==> src/rtl/wb_trace_pkg.sv <==
// Shared constants, serializer state type and frame byte selection for the write-back tracer.
// Optional feature macro: WB_TRACE_TIMESTAMP_EN (adds a 16-bit cycle stamp to entries/frames).
package wb_trace_pkg;

    localparam logic [7:0] SYNC_BYTE = 8'hA5;

`ifdef WB_TRACE_TIMESTAMP_EN
    localparam int unsigned TS_W = 16;
`else
    localparam int unsigned TS_W = 0;
`endif

    // Entry layout: {dest[4:0], data[31:0]} optionally followed by ts[15:0].
    localparam int unsigned ENTRY_W     = 5 + 32 + TS_W;
    localparam int unsigned FRAME_BYTES = 6 + TS_W / 8;

    typedef enum logic [1:0] {IDLE, START, DATA, STOP} state_e;

    // Byte idx of the frame that carries the given entry.
    function automatic logic [7:0] frame_byte(input logic [ENTRY_W-1:0] entry,
                                              input logic [2:0]         idx);
        logic [4:0]  dest;
        logic [31:0] data;
        logic [7:0]  b;
        dest = entry[ENTRY_W-1 -: 5];
        data = entry[ENTRY_W-6 -: 32];
        b    = SYNC_BYTE;
        case (idx)
            3'd0:    b = SYNC_BYTE;
            3'd1:    b = {3'b000, dest};
            3'd2:    b = data[31:24];
            3'd3:    b = data[23:16];
            3'd4:    b = data[15:8];
            3'd5:    b = data[7:0];
`ifdef WB_TRACE_TIMESTAMP_EN
            3'd6:    b = entry[15:8];
            3'd7:    b = entry[7:0];
`endif
            default: b = SYNC_BYTE;
        endcase
        return b;
    endfunction

endpackage

==> src/rtl/trace_fifo.sv <==
// Synchronous trace FIFO. A push while full is only taken when a pop happens in the same cycle.
module trace_fifo
    import wb_trace_pkg::*;
#(
    parameter int unsigned DEPTH = 16,
    parameter int unsigned WIDTH = ENTRY_W
) (
    input  logic                     clk,
    input  logic                     rst_n,
    input  logic                     push_i,
    input  logic [WIDTH-1:0]         wdata_i,
    input  logic                     pop_i,
    output logic [WIDTH-1:0]         rdata_o,
    output logic                     full_o,
    output logic                     empty_o,
    output logic [$clog2(DEPTH):0]   level_o
);
    localparam int unsigned AW = $clog2(DEPTH);
    localparam logic [AW:0] FullCount = (AW+1)'(DEPTH);

    logic [WIDTH-1:0] mem_q [DEPTH];
    logic [AW-1:0]    wr_ptr_q, wr_ptr_d, rd_ptr_q, rd_ptr_d;
    logic [AW:0]      count_q, count_d;
    logic             do_push, do_pop;

    assign full_o  = (count_q == FullCount);
    assign empty_o = (count_q == '0);
    assign level_o = count_q;
    assign rdata_o = mem_q[rd_ptr_q];

    // Pointer and occupancy next-state.
    always_comb begin
        do_pop   = pop_i && !empty_o;
        do_push  = push_i && (!full_o || do_pop);
        wr_ptr_d = wr_ptr_q;
        rd_ptr_d = rd_ptr_q;
        count_d  = count_q;
        if (do_push) wr_ptr_d = wr_ptr_q + AW'(1);
        if (do_pop)  rd_ptr_d = rd_ptr_q + AW'(1);
        case ({do_push, do_pop})
            2'b10:   count_d = count_q + (AW+1)'(1);
            2'b01:   count_d = count_q - (AW+1)'(1);
            default: count_d = count_q;
        endcase
    end

    // Pointer and occupancy registers.
    always_ff @(posedge clk or negedge rst_n) begin
        if (!rst_n) begin
            wr_ptr_q <= '0;
            rd_ptr_q <= '0;
            count_q  <= '0;
        end else begin
            wr_ptr_q <= wr_ptr_d;
            rd_ptr_q <= rd_ptr_d;
            count_q  <= count_d;
        end
    end

    // Storage; contents need no reset since occupancy guards every read.
    always_ff @(posedge clk) begin
        if (do_push) mem_q[wr_ptr_q] <= wdata_i;
    end

endmodule

==> src/rtl/wb_trace_uart.sv <==
// Captures register write-backs (dest != 0) into a FIFO and streams each as a UART 8N1 frame:
// A5, {000,dest}, data[31:24..7:0] (plus ts[15:8], ts[7:0] with WB_TRACE_TIMESTAMP_EN).
module wb_trace_uart
    import wb_trace_pkg::*;
#(
    parameter int unsigned DEPTH        = 16,
    parameter int unsigned CLKS_PER_BIT = 868
) (
    input  logic                   clk,
    input  logic                   rst_n,
    input  logic                   wb_regwrite,
    input  logic [4:0]             wb_dest,
    input  logic [31:0]            wb_data,
    output logic                   tx,
    output logic                   busy,
    output logic                   overflow,
    output logic [$clog2(DEPTH):0] level
);
    localparam int unsigned BaudW    = $clog2(CLKS_PER_BIT);
    localparam logic [BaudW-1:0] BaudLast = BaudW'(CLKS_PER_BIT - 1);
    localparam logic [2:0]       LastByte = 3'(FRAME_BYTES - 1);

    logic               push_req, pop;
    logic [ENTRY_W-1:0] entry, fifo_rdata;
    logic               fifo_full, fifo_empty;

    state_e             state_q, state_d;
    logic [BaudW-1:0]   baud_q, baud_d;
    logic [2:0]         bit_idx_q, bit_idx_d;
    logic [2:0]         byte_idx_q, byte_idx_d;
    logic [ENTRY_W-1:0] frame_q, frame_d;
    logic               tx_q, tx_d;
    logic               overflow_q, overflow_d;
    logic [7:0]         cur_byte;

    assign push_req = wb_regwrite && (wb_dest != 5'd0);

`ifdef WB_TRACE_TIMESTAMP_EN
    logic [15:0] ts_q;

    // Free-running cycle stamp; wraps 0xFFFF -> 0.
    always_ff @(posedge clk or negedge rst_n) begin
        if (!rst_n) ts_q <= '0;
        else        ts_q <= ts_q + 16'd1;
    end

    assign entry = {wb_dest, wb_data, ts_q};
`else
    assign entry = {wb_dest, wb_data};
`endif

    trace_fifo #(
        .DEPTH (DEPTH),
        .WIDTH (ENTRY_W)
    ) u_fifo (
        .clk     (clk),
        .rst_n   (rst_n),
        .push_i  (push_req),
        .wdata_i (entry),
        .pop_i   (pop),
        .rdata_o (fifo_rdata),
        .full_o  (fifo_full),
        .empty_o (fifo_empty),
        .level_o (level)
    );

    // Serializer next-state; tx is registered from the current state so it lags by one cycle.
    always_comb begin
        state_d    = state_q;
        baud_d     = baud_q;
        bit_idx_d  = bit_idx_q;
        byte_idx_d = byte_idx_q;
        frame_d    = frame_q;
        pop        = 1'b0;
        cur_byte   = frame_byte(frame_q, byte_idx_q);
        tx_d       = 1'b1;
        case (state_q)
            IDLE: begin
                if (!fifo_empty) begin
                    pop        = 1'b1;
                    frame_d    = fifo_rdata;
                    byte_idx_d = '0;
                    bit_idx_d  = '0;
                    baud_d     = '0;
                    state_d    = START;
                end
            end
            START: begin
                tx_d = 1'b0;
                if (baud_q == BaudLast) begin
                    baud_d    = '0;
                    bit_idx_d = '0;
                    state_d   = DATA;
                end else begin
                    baud_d = baud_q + BaudW'(1);
                end
            end
            DATA: begin
                tx_d = cur_byte[bit_idx_q];
                if (baud_q == BaudLast) begin
                    baud_d = '0;
                    if (bit_idx_q == 3'd7) state_d = STOP;
                    else                   bit_idx_d = bit_idx_q + 3'd1;
                end else begin
                    baud_d = baud_q + BaudW'(1);
                end
            end
            STOP: begin
                if (baud_q == BaudLast) begin
                    baud_d = '0;
                    if (byte_idx_q == LastByte) begin
                        state_d = IDLE;
                    end else begin
                        byte_idx_d = byte_idx_q + 3'd1;
                        state_d    = START;
                    end
                end else begin
                    baud_d = baud_q + BaudW'(1);
                end
            end
            default: state_d = IDLE;
        endcase
    end

    // A push is dropped only when full and nothing leaves in the same cycle.
    always_comb begin
        overflow_d = overflow_q | (push_req & fifo_full & ~pop);
    end

    // Serializer and status registers.
    always_ff @(posedge clk or negedge rst_n) begin
        if (!rst_n) begin
            state_q    <= IDLE;
            baud_q     <= '0;
            bit_idx_q  <= '0;
            byte_idx_q <= '0;
            frame_q    <= '0;
            tx_q       <= 1'b1;
            overflow_q <= 1'b0;
        end else begin
            state_q    <= state_d;
            baud_q     <= baud_d;
            bit_idx_q  <= bit_idx_d;
            byte_idx_q <= byte_idx_d;
            frame_q    <= frame_d;
            tx_q       <= tx_d;
            overflow_q <= overflow_d;
        end
    end

    assign tx       = tx_q;
    assign busy     = (state_q != IDLE);
    assign overflow = overflow_q;

endmodule

==> config.mk <==
export PLATFORM = asap7
export DESIGN_NAME = wb_trace_uart
export DESIGN_NICKNAME = d
export VERILOG_FILES = /design/src/rtl/wb_trace_pkg.sv /design/src/rtl/trace_fifo.sv /design/src/rtl/wb_trace_uart.sv
export SDC_FILE = /design/constraint.sdc
export NUM_CORES = 1
export LEC_CHECK = 0
export BUFFER_PORTS_ARGS = -buffer_cell BUFx2_ASAP7_75t_R
export CAP_MARGIN = 20
export CELL_PAD_IN_SITES_DETAIL_PLACEMENT = 1
export CELL_PAD_IN_SITES_GLOBAL_PLACEMENT = 1
export CORE_UTILIZATION = 44
export CORNER = BC
export CTS_BUF_LIST = BUFx2_ASAP7_75t_R BUFx4_ASAP7_75t_R BUFx8_ASAP7_75t_R
export DETAILED_ROUTE_END_ITERATION = 12
export GPL_TIMING_DRIVEN = 0
export PLACE_DENSITY_LB_ADDON = 0.1
export SYNTH_ARGS = -nofsm -noshare
export SYNTH_HDL_FRONTEND = slang
export SYNTH_SLANG_ARGS = --single-unit
==> constraint.sdc <==
# times in ps, capacitances in fF
create_clock -name clk -period 410 [get_ports clk]
set_clock_uncertainty 20 [all_clocks]
set_input_delay 61.5 -clock clk [delete_from_list [all_inputs] [get_ports clk]]
set_output_delay 61.5 -clock clk [all_outputs]
set_load 5 [all_outputs]
Word-level counts from Yosys, hierarchy flattened. Memories as Yosys holds them, arrays and structs flattened. A register that Yosys moved wholly into a read port is not among the register bits. Index checks and enable logic that the tools add are counted.

Add/subtract/negate cells: 7. Magnitude comparators: 1. Eq/ne operators: 20. Mux-type cells: 27. Bitwise operators: 5. Reduce and logical (&&, ||, !) cells: 19.

Operators with widths (count): case mux 8 bit (5 select lines) (1); two-way mux 10 bit (2); case mux 10 bit (2 select lines) (1); two-way mux 3 bit (6); != test 2 bit, second input constant (7); adder 10 x 1 -> 10 bit, second input constant (1); equality test 10 bit, second input constant (1); two-way mux 2 bit (5); case mux 5 bit (2 select lines) (1); AND reduction 5 bit (2); equality test 3 bit, second input constant (3); case mux 3 bit (3 select lines) (1); adder 4 x 1 -> 4 bit, second input constant (2); case mux 2 bit (4 select lines) (1); adder 3 x 1 -> 3 bit, second input constant (2); equality test 2 bit, second input constant (3); equality test 3 x 2 -> 1 bit, second input constant (2); two-way mux 1 bit (6); case mux 3 bit (2 select lines) (1); nonzero test 2 bit (3); adder 5 x 1 -> 5 bit, second input constant (1); equality test 5 bit, second input constant (1); logical NOT 5 bit (1); nonzero test 5 bit (1); other kinds (17) (24).

Flip-flop bits (word level): 33. Memory bits (writable): 592. Output and inout port bits: 8. Memories kept: 1.

Memories: u_fifo.mem_q (words 16, width 37, rd ports 1, clocked after memory_dff 1, wr ports 1, line trace_fifo.sv:21) `logic [WIDTH-1:0] mem_q [DEPTH];`.

Longest topological paths before layout. Gate-level depths: netlist of run 1.

Depth after elaboration: 8. Gate-level depth with buffers: 11. Depth with buffers taken out: 9.

Modules after synthesis. A second synthesis of run 1 with hierarchy kept.

Cell total of the unflattened synthesis: 3400. Area, all modules: 451.820 µm².

Modules (own cells, without submodules): trace_fifo (instances 1, cells each 3086, area an instance 406.184 µm², seq. area each 177.555 µm²); wb_trace_uart (instances 1, cells each 314, area an instance 45.635 µm², seq. area each 21.608 µm²).

Least setup slack after synthesis of run 1. OpenSTA, ideal clock, no wires.

Path kind: input port to flip-flop. From: input wb_dest[2]. To: memory u_fifo.mem_q[15][27] (netlist bit). Arrival: 235.6 ps. Data required time: 375.0 ps. Path slack: 139.4 ps. Stages on the path: 10. Buffers on the path: 5. Cells stage by stage: BUFx3 NOR3x1 AO221x1 BUFx6f OR3x1 BUFx6f NOR2x2 BUFx6f BUFx3 AO21x2.

Word-level cells in the longest chain between the ends: 5.

RTL lines: from (decl) (line wb_trace_uart.sv:12) `input logic [4:0] wb_dest,`; nonzero test 5 bit (line wb_trace_uart.sv:36) `assign push_req = wb_regwrite && (wb_dest != 5'd0);`; logical AND 1 bit (line wb_trace_uart.sv:36); logical AND 1 bit (line trace_fifo.sv:34) `do_push = push_i && (!full_o || do_pop);`; two-way mux 1 bit (line trace_fifo.sv:62) `if (do_push) mem_q[wr_ptr_q] <= wdata_i;`; two-way mux 1 bit (implied by the code) (line trace_fifo.sv:62); to (decl) (line trace_fifo.sv:21).

Every way passes these cells.

==> results.json, run 1 <==
{
  "status": "complete, no violations",
  "m4_usage_pct": 3.30,
  "slowest_stage": "DFFASRHQNx1",
  "wl_per_cell_um": 3.27,
  "diodes": 0,
  "maxSlewHeadroom_pct": 76.0,
  "std_cell_rows": 118,
  "fin_crit_ps": 341,
  "seqCellArea_sq_um": 199,
  "dp_hpwl_um": 10500,
  "cts_tree": "done",
  "clkLatencyLatePin_ps": 74,
  "irDropWorstVdd_mv": 5.49,
  "startpoint_type": "register",
  "crit_path_end_kind": "register",
  "min_period_over_period_pct": 83.3,
  "finalWorstSetupSlack_ps": 68.6,
  "dp_slack_ps": 81.5,
  "firstDrtPassIters": 4,
  "vias_per_cell": 7.89,
  "final_cell_mix": "AO21x1 (773), NOR2x1 (606), DFFHQNx1 (592), BUFx2 (359), INVx1 (224)",
  "pwr_density_cell_nw_per_um2": 22900,
  "maxCapViolCount": 0,
  "synth.cell_area_sq_um": 456,
  "grt_usage_pct": 13.6,
  "grt_max_degree": 71,
  "final_common_cell": "AO21x1",
  "synth.yosys.seq_area_share_pct": 43.6,
  "numCtsBuffers": 80,
  "yosysUniqueCellTypes": 41,
  "areaGrowthSynthToFinish_pct": 9.18,
  "syn_area_per_cell_sq_um": 0.129,
  "pin_count": 48,
  "cts.sinks": 662,
  "grt_pass1_wl_um": 19300,
  "crit_top_cell": "BUFx2",
  "die_w_um": 34.2,
  "cts_root_buffer": "BUFx8",
  "clockBufferDepth": 3,
  "drc": 0,
  "rsz0062_at_grt": "false",
  "fmax_mhz": 2930,
  "initial_core_util_pct": 44.6,
  "dominantRegCellSynth": "DFFHQNx1",
  "grt-ovfl-total": 0,
  "min_path_type": "in2async",
  "synth.top_cell.area_share_pct": 37.8,
  "dieArea_sq_um": 1170,
  "dieHeight_um": 34.2,
  "report.final.slew_viol_count": 0,
  "synthTopCellsByArea": "DFFHQNx1 (38%), AO21x1 (15%), NOR2x1 (12%)",
  "htreeDepth": 3,
  "m2_usage_pct": 31.8,
  "grt.busiest_layer": "M2",
  "path_cells": "INVx1 > BUFx2 > BUFx2 > BUFx2 > OA21x2 > OAI21x1 > AND3x1 > OR3x1 > OA21x2",
  "cts_setup_buffers": 0,
  "path_clk_slew_ps": 12,
  "num_vias": 33000,
  "routed_wl_um": 13700,
  "p_leak_nw": 311,
  "async_flop_share_pct": 10.6,
  "yosysTopAreaCell": "DFFHQNx1",
  "portBuffers": 42,
  "drive_gt1_share_pct": 27.6,
  "fin_setup_tns_ps": 0,
  "multi_input_area_sq_um": 217,
  "worstMarginPinSlew_ps": 76.9,
  "crit_type": "reg2reg",
  "yosys_warnings": 1,
  "critPathArrivalTime_ps": 376,
  "setup_violations": 0,
  "gp_congestion": 0.626,
  "n_fill_cell": 6747,
  "finalHoldViolCount": 0,
  "grt_pass1_vias": 30300,
  "crit_required_ps": 445,
  "postRouteAntennaNets": 0,
  "nets": 3859,
  "synth_cells": 3542,
  "ys_ff_latch": 662,
  "drt-initial-drc-count": 603,
  "grt_use_m3_pct": 28.5,
  "crit_path_max_incr_delay_ps": 67,
  "cp_max_fo": 10,
  "coreArea_sq_um": 1020
}
sequential cells by signal, summed over array words and instances (netlist names):
register and cells:
u_fifo.rd_ptr_q 4, bit_idx_q 3, u_fifo.level_o 5, u_fifo.mem_q 592, baud_q 10, overflow 1
tx 1, u_fifo.wr_ptr_q 4, state_q 2, frame_q 37, byte_idx_q 3
layout make-up:
cell class                      count  area share, %
Tie cell                           70          0.614
Buffer                            314           6.12
Clock buffer                      130           3.95
Tap cell                          296           1.73
Multi-Input combinational cell   2340           43.5
Sequential cell                   662           40.0
Timing Repair Buffer              125           1.93
Clock inverter                     13          0.193
Inverter                          225           1.98
through the flow:
stage | power (mW) | instance area, sq um | hold slack, ps | util (%) | cells
after floorplan | 8.85 | 459 | 15.7 | - | 3611
final | 11.4 | 498 | 5.39 | 48.7 | 4175
after global placement | 9.20 | 471 | 18.0 | 46.0 | 3949
after CTS | 11.4 | 498 | 1.53 | 48.6 | 4170
after detailed placement | 9.29 | 471 | 18.8 | 46.0 | 3949
after global routing | 11.7 | 498 | -0.199 | 48.7 | 4175
worst max-delay path, delay by kind of cell, from the launching register on:
kind | cells | cell delay [ps]
buf+inv | 4 | 136
simple gates | 2 | 39
compound gates | 3 | 46
flops | 1 | 67
Yosys cell counts, types with 76 or more instances:
cell,number
NAND2x1,164
OR3x1,117
OA211x2,163
AO21x1,773
AND2x2,157
BUFx2,206
INVx1,224
OAI21x1,78
DFFHQNx1,592
AND3x1,76
OA21x2,123
NOR2x1,606
report_power, final:
part / internal, mW / switching, mW / total (mW)
Sequential: 4.61 / 0.911 / 5.52
Clock: 1.20 / 0.927 / 2.13
Combinational: 2.17 / 1.59 / 3.75
what timing repair did:
action | CTS | global route
gates resized for setup | 0 | 0
hold buffers | 78 | 3
hold endpoints to repair | 222 | 18
worst paths after layout:
path,to,start,cells after the start,slack (ps)
max in group asynchronous,tx,rst_n,5,302
worst max-delay path,frame_q[32],u_fifo.rd_ptr_q[1],9,69
worst min-delay path,frame_q[31],rst_n,4,5
worst min register to register,baud_q[9],baud_q[9],1,19
min in group clk,overflow,wb_regwrite,4,10
worst max register to register,frame_q[32],u_fifo.rd_ptr_q[1],9,69
metal layers:
layer,share of wire (%),wire length (um)
M3,49,6690
M6,0,0
M7,0,0
M4,9.8,1330
M2,39,5310
M5,2.3,317
cell families after synthesis:
logic type                 synth area share, %
AOI/OAI and AO/OA                         24.7
and+or+nand+nor                           22.4
DFF                                       43.6
buffers and inverters                     8.84
xor gates and xnor gates                 0.386
adders and majority gates               0.0447
other                                  0.00958
Power figures use the tool's default switching activity.
==> run 2, diff against run 1 <==
==> constraint.sdc (replaced) <==
# times in ps, capacitances in fF
create_clock -name clk -period 270 [get_ports clk]
set_clock_uncertainty 20 [all_clocks]
set_input_delay 40.5 -clock clk [delete_from_list [all_inputs] [get_ports clk]]
set_output_delay 40.5 -clock clk [all_outputs]
set_load 5 [all_outputs]
==> run 2 against run 1 <==
Utilization is 3.5 points higher. Highest routed layer unchanged. Largest power group unchanged. The flow now finishes with violations (setup timing). First-iteration DRC count is 3.2% lower. Cell count is 4.3% higher.
==> results.json, run 2 (synthesis gave the netlist of run 1 again) <==
{
  "diodes": 0,
  "grt_pass1_wl_um": 19500,
  "wl_m2_um": 5380,
  "path_clk_slew_ps": 12,
  "critPathArrivalTime_ps": 327,
  "coreArea_sq_um": 1020,
  "drc": 0,
  "cp_max_fo": 6,
  "irDropWorstVdd_mv": 8.54,
  "nets": 4039,
  "violations": "setup timing",
  "crit_type": "reg2reg",
  "initial_core_util_pct": 44.6,
  "top_register": "u_fifo.mem_q",
  "portBuffers": 42,
  "num_vias": 34200,
  "dieHeight_um": 34.2,
  "dieArea_sq_um": 1170,
  "dp_hpwl_um": 10500,
  "slowest_stage": "DFFASRHQNx1",
  "postRouteAntennaNets": 0,
  "crit_required_ps": 320,
  "fin_crit_ps": 277,
  "routed_wl_um": 14300,
  "fin_util_pct": 52.2,
  "vias_per_cell": 7.85,
  "m4_length_um": 1380,
  "crit_path_max_incr_delay_ps": 42,
  "largest_register_ffs": 592,
  "min_path_type": "in2async",
  "rsz0062_at_grt": "true",
  "dp_slack_ps": -58.5,
  "final_common_cell": "AO21x1",
  "finalWorstSetupSlack_ps": -7.29,
  "worstMarginPinSlew_ps": 88.9,
  "cts_root_buffer": "BUFx8",
  "areaGrowthSynthToFinish_pct": 17.0,
  "report.final.slew_viol_count": 0,
  "dpl.cell_count": 3949,
  "final_cell_mix": "AO21x1 (770), DFFHQNx1 (592), NOR2x1 (473), BUFx2 (350), INVx1 (223)",
  "grt-ovfl-total": 0,
  "setup_violations": 163,
  "cts.sinks": 662,
  "pin_count": 48,
  "die_w_um": 34.2,
  "p_leak_nw": 357,
  "numCtsBuffers": 80,
  "whs_ps": 8.56,
  "n_fill_cell": 6841,
  "drive_gt1_share_pct": 34.3,
  "clkLatencyLatePin_ps": 74,
  "startpoint_type": "register",
  "wl_per_cell_um": 3.29,
  "min_period_over_period_pct": 103,
  "maxSlewHeadroom_pct": 72.2,
  "clockBufferDepth": 3,
  "maxCapViolCount": 0,
  "status": "finished with violations",
  "grt_max_degree": 71,
  "cts_tree": "done",
  "layout.cells.non_filler": 4355,
  "grt_usage_pct": 13.8,
  "m3_length_um": 7270,
  "finalHoldViolCount": 0,
  "path_cells": "BUFx6f > AOI21x1 > AO221x1 > BUFx6f > OR3x1 > BUFx6f > NOR2x2 > BUFx6f > BUFx12f > BUFx3 > BUFx3 > NOR2x1 > AO21x1",
  "firstDrtPassIters": 5,
  "crit_top_cell": "BUFx6f",
  "reg_top3": "u_fifo.mem_q x592, frame_q x37, baud_q x10",
  "fmax_mhz": 3610,
  "htreeDepth": 3,
  "std_cell_rows": 118,
  "pwr_density_cell_nw_per_um2": 33900,
  "crit_path_end_kind": "register",
  "gp_congestion": 0.626,
  "drt-initial-drc-count": 584,
  "grt_pass1_vias": 30700
}
[run 2: cell count changes in the layout (fill, tap and decap cells not counted), sizes merged]
cell / change
BUF: +179
NOR2: +1
[run 2: metal layers]
layer / up-vias / part of all wire [%] / GRT usage (%)
M5: 0 / 2.1 / 2.63
M6: 0 / 0 / 0
M3: 1825 / 51 / 28.9
M7: - / 0 / 0
M1: 12600 / - / -
M4: 227 / 9.6 / 3.51
M2: 19500 / 38 / 31.8
[run 2: critical path: cells and delay by family, from the launching register on]
kind	cells	cell delay [ps]
buf+inv	7	103
simple gates	3	45
compound gates	3	51
flops	1	42
[run 2: per-stage QoR]
step	cell area, sq um	TNS [ps]	power [mW]
floorplan	459	0	13.4
global placement	471	-11477	14.0
detailed placement	471	-12220	14.1
CTS	505	-0.383	17.4
global route	534	-2135	18.6
finish	534	-422	18.1
[run 2: path summary, 6_finish.rpt]
path | from | endpoint | slack, ps | cells after the start
setup / recovery | state_q[0] | u_fifo.mem_q[3][36] | -7 | 13
hold / removal | rst_n | baud_q[4] | 9 | 6
setup reg to reg | state_q[0] | u_fifo.mem_q[3][36] | -7 | 13
hold reg to reg | baud_q[9] | baud_q[9] | 19 | 1
max in group asynchronous | rst_n | tx | 161 | 7
min in group clk | wb_data[9] | u_fifo.mem_q[15][9] | 10 | 5
[run 2: cell type report]
| cell class | count | area [sq um] | share of cell area [%] |
|---|---|---|---|
| Sequential cell | 662 | 199 | 37.3 |
| Clock buffer | 130 | 19.7 | 3.69 |
| Timing Repair Buffer | 305 | 29.6 | 5.54 |
| Tap cell | 296 | 8.63 | 1.62 |
| Tie cell | 70 | 3.06 | 0.573 |
| Clock inverter | 13 | 0.962 | 0.180 |
| Multi-Input combinational cell | 2341 | 225 | 42.1 |
| Inverter | 225 | 9.91 | 1.86 |
| Buffer | 313 | 38.1 | 7.12 |
[run 2: power by group]
| part | switching, mW | leakage [nW] | internal [mW] |
|---|---|---|---|
| logic | 2.58 | 241 | 3.74 |
| registers | 1.53 | 98.7 | 7.00 |
| clock network | 1.42 | 17.2 | 1.83 |
[run 2: timing repair]
action,4_1_cts,5_1_grt
pin swaps,4,10
setup buffers,15,65
hold buffers,135,4
cloned,1,42
setup endpoints to repair,584,492
resized for setup,79,390
endpoints found under the hold margin,607,41
==> run 3, diff against run 2 <==
==> constraint.sdc (replaced) <==
# times in ps, capacitances in fF
create_clock -name clk -period 243 [get_ports clk]
set_clock_uncertainty 20 [all_clocks]
set_input_delay 36.45 -clock clk [delete_from_list [all_inputs] [get_ports clk]]
set_output_delay 36.45 -clock clk [all_outputs]
set_load 5 [all_outputs]
==> run 3 against run 2 <==
The flow still finishes with violations (setup timing). Die area did not move. Wire length grew 2.1%. Clock power rose by 11%. Sequential cell count unchanged. Sequential power rose by 12%. Cell area grew 1.7%. Cell count up 0.28%. Power up 11%. Highest routed layer is now M7. Utilization rose by 0.87 points. Global-route usage rose by 0.70 points.
==> results.json, run 3 (synthesis gave the netlist of run 1 again) <==
{
  "portBuffers": 42,
  "place_area_sq_um": 479,
  "critPathLaunch": "state_q[1]",
  "areaGrowthSynthToFinish_pct": 19.0,
  "switching_share_pct": 30.5,
  "fin_util_pct": 53.0,
  "r2r_start": "state_q[1]",
  "power.total_mw": 20.1,
  "path_clk_slew_ps": 12,
  "rsz0062_at_grt": "true",
  "finalWorstSetupSlack_ps": -33.7,
  "startpoint_type": "register",
  "firstDrtPassIters": 4,
  "crit_type": "reg2reg",
  "seqCellArea_sq_um": 199,
  "p_switching_mw": 6.13,
  "dpl.cell_count": 3949,
  "final_common_cell": "AO21x1",
  "vias_per_cell": 7.89,
  "coreArea_sq_um": 1020,
  "crit_path_max_incr_delay_ps": 52,
  "initial_core_util_pct": 44.6,
  "multi_input_area_sq_um": 226,
  "worst-path-stages": 10,
  "fin_setup_tns_ps": -12647,
  "clockBufferDepth": 3,
  "min_period_over_period_pct": 114,
  "pin_count": 48,
  "slowest_stage": "DFFASRHQNx1",
  "fmax_mhz": 3610,
  "cp_max_fo": 7,
  "path_cells": "AOI21x1 > AO221x1 > BUFx6f > OR3x2 > BUFx3 > NOR2x2 > BUFx12f > BUFx12f > NOR2x2 > AO21x1",
  "clkLatencyLatePin_ps": 74,
  "dieHeight_um": 34.2,
  "violations": "setup timing",
  "n_fill_cell": 6792,
  "p_leak_nw": 373,
  "critical_path.top_delay_family": "buffers and inverters",
  "fin_crit_ps": 277,
  "drive_gt1_share_pct": 35.0,
  "nets": 4050,
  "cts_tree": "done",
  "finalHoldViolCount": 0,
  "crit_path_end": "u_fifo.mem_q[2][18]",
  "layout.cells.non_filler": 4367,
  "ff2ff_setup_slack_ps": -34,
  "cts.sinks": 662,
  "grt_usage_pct": 14.5,
  "grt-ovfl-total": 0,
  "dieArea_sq_um": 1170,
  "report.final.slew_viol_count": 0,
  "diodes": 0,
  "worstMarginPinSlew_ps": 92.4,
  "drt-initial-drc-count": 623,
  "num_vias": 34400,
  "numCtsBuffers": 81,
  "cts_root_buffer": "BUFx8",
  "dp_hpwl_um": 10600,
  "top_register": "u_fifo.mem_q",
  "final_cell_mix": "AO21x1 (767), DFFHQNx1 (592), NOR2x1 (453), BUFx2 (344), INVx1 (224)",
  "status": "finished with violations",
  "postRouteAntennaNets": 0,
  "largest_register_ffs": 592,
  "p_clk_share_pct": 17.8,
  "std_cell_rows": 118,
  "drc": 0,
  "critPathArrivalTime_ps": 324,
  "grt_pass1_wl_um": 20400,
  "reg_top3": "u_fifo.mem_q x592, frame_q x37, baud_q x10",
  "maxCapViolCount": 0,
  "r2r_end": "u_fifo.mem_q[2][18]",
  "die_w_um": 34.2,
  "gp_congestion": 0.626,
  "irDropWorstVdd_mv": 11.6,
  "path_buf_inv": 4,
  "internal_power_mw": 14.0,
  "htreeDepth": 3,
  "maxSlewHeadroom_pct": 71.1,
  "routed_wl_um": 14600,
  "crit_path_end_kind": "register",
  "crit_required_ps": 291,
  "min_path_type": "in2reg",
  "grt_max_degree": 71,
  "pwr-share-comb_pct": 34.9,
  "finalInstanceArea_sq_um": 543,
  "reg2reg_depth": 10,
  "pwr_density_cell_nw_per_um2": 37000,
  "wl_per_cell_um": 3.35,
  "grt_pass1_vias": 31600,
  "seqPwrFrac_pct": 47.3,
  "setup_violations": 629
}
-- run 3: cell count changes in the layout (fill, tap and decap cells not counted), moves of 2 or more --
| cell | previous run | this run |
|---|---|---|
| NOR2x1 | 473 | 453 |
| BUFx2 | 350 | 344 |
| INVx3 | 7 | 2 |
| BUFx3 | 116 | 86 |
| BUFx4f | 32 | 30 |
| AO21x2 | 13 | 16 |
| INVx4 | 3 | 0 |
| AO21x1 | 770 | 767 |
| NOR2x2 | 146 | 166 |
| BUFx12f | 72 | 103 |
| BUFx6f | 71 | 97 |
| INVx2 | 4 | 9 |
| BUFx5 | 4 | 0 |
-- run 3: worst register-to-register path: cells and delay by family, from the launching register on --
kind                   cells  stage delay, ps
AOI/OAI and AO/OA          3              56
buffers and inverters      4              81
DFF                        1              52
and+or+nand+nor            3              62
-- run 3: how the worst min path moves through the flow --
stage | startpoint | endpoint | slack, ps | cells past startpoint
4_1_cts | wb_data[24] | u_fifo.mem_q[14][24] | 0.01 | 5
3_3_place_gp | baud_q[9] | baud_q[9] | 18 | 1
3_5_place_dp | baud_q[9] | baud_q[9] | 19 | 1
2_1_floorplan | rst_n | tx | -9 | 0
5_1_grt | wb_data[23] | u_fifo.mem_q[15][23] | 3 | 5
6_report | wb_data[23] | u_fifo.mem_q[15][23] | 6 | 5
-- run 3: routing by layer --
layer / track usage, % / wire length (um) / share of wire (%) / vias up
M2: 32.2 / 5470 / 37 / 19700
M3: 31.3 / 7480 / 51 / 1921
M1: - / - / - / 12600
M5: 2.56 / 297 / 2.0 / 8
M6: 0 / 1 / 0.0068 / 8
M4: 3.80 / 1350 / 9.2 / 246
M7: 0.231 / 32 / 0.22 / -
-- run 3: timing repair --
item	CTS	global route
setup endpoints to repair	643	637
hold buffers	144	5
endpoints found under the hold margin	619	42
resized for setup	433	65
gates cloned	43	10
pin swaps	126	24
setup buffers	57	16
-- run 3: cell type report --
type                       count  area share [%]
multi-input combinational   2341            41.7
buffer                       312            7.82
tap                          296            1.59
clock buffer                 134            3.68
clock inverter                11           0.121
timing repair buffer         316            6.07
tie                           70           0.564
sequential                   662            36.7
inverter                     225            1.83
-- run 3: stage by stage --
step / hold slack (ps) / worst slack, ps
floorplan: -9.34 / -13.8
global placement: 18.2 / -87.9
detailed placement: 18.7 / -88.2
CTS: 0.0102 / -30.2
global route: 2.72 / -43.5
finish: 6.37 / -33.7
-- run 3: power by group through the flow --
stage	registers [mW]	clock network, mW	logic [mW]
6_report	9.50	3.59	7.01
5_1_grt	9.61	3.73	7.29
4_1_cts	9.49	3.59	6.89
3_5_place_dp	9.56	0	6.45
3_3_place_gp	9.52	0	6.33
2_1_floorplan	9.38	0	5.88
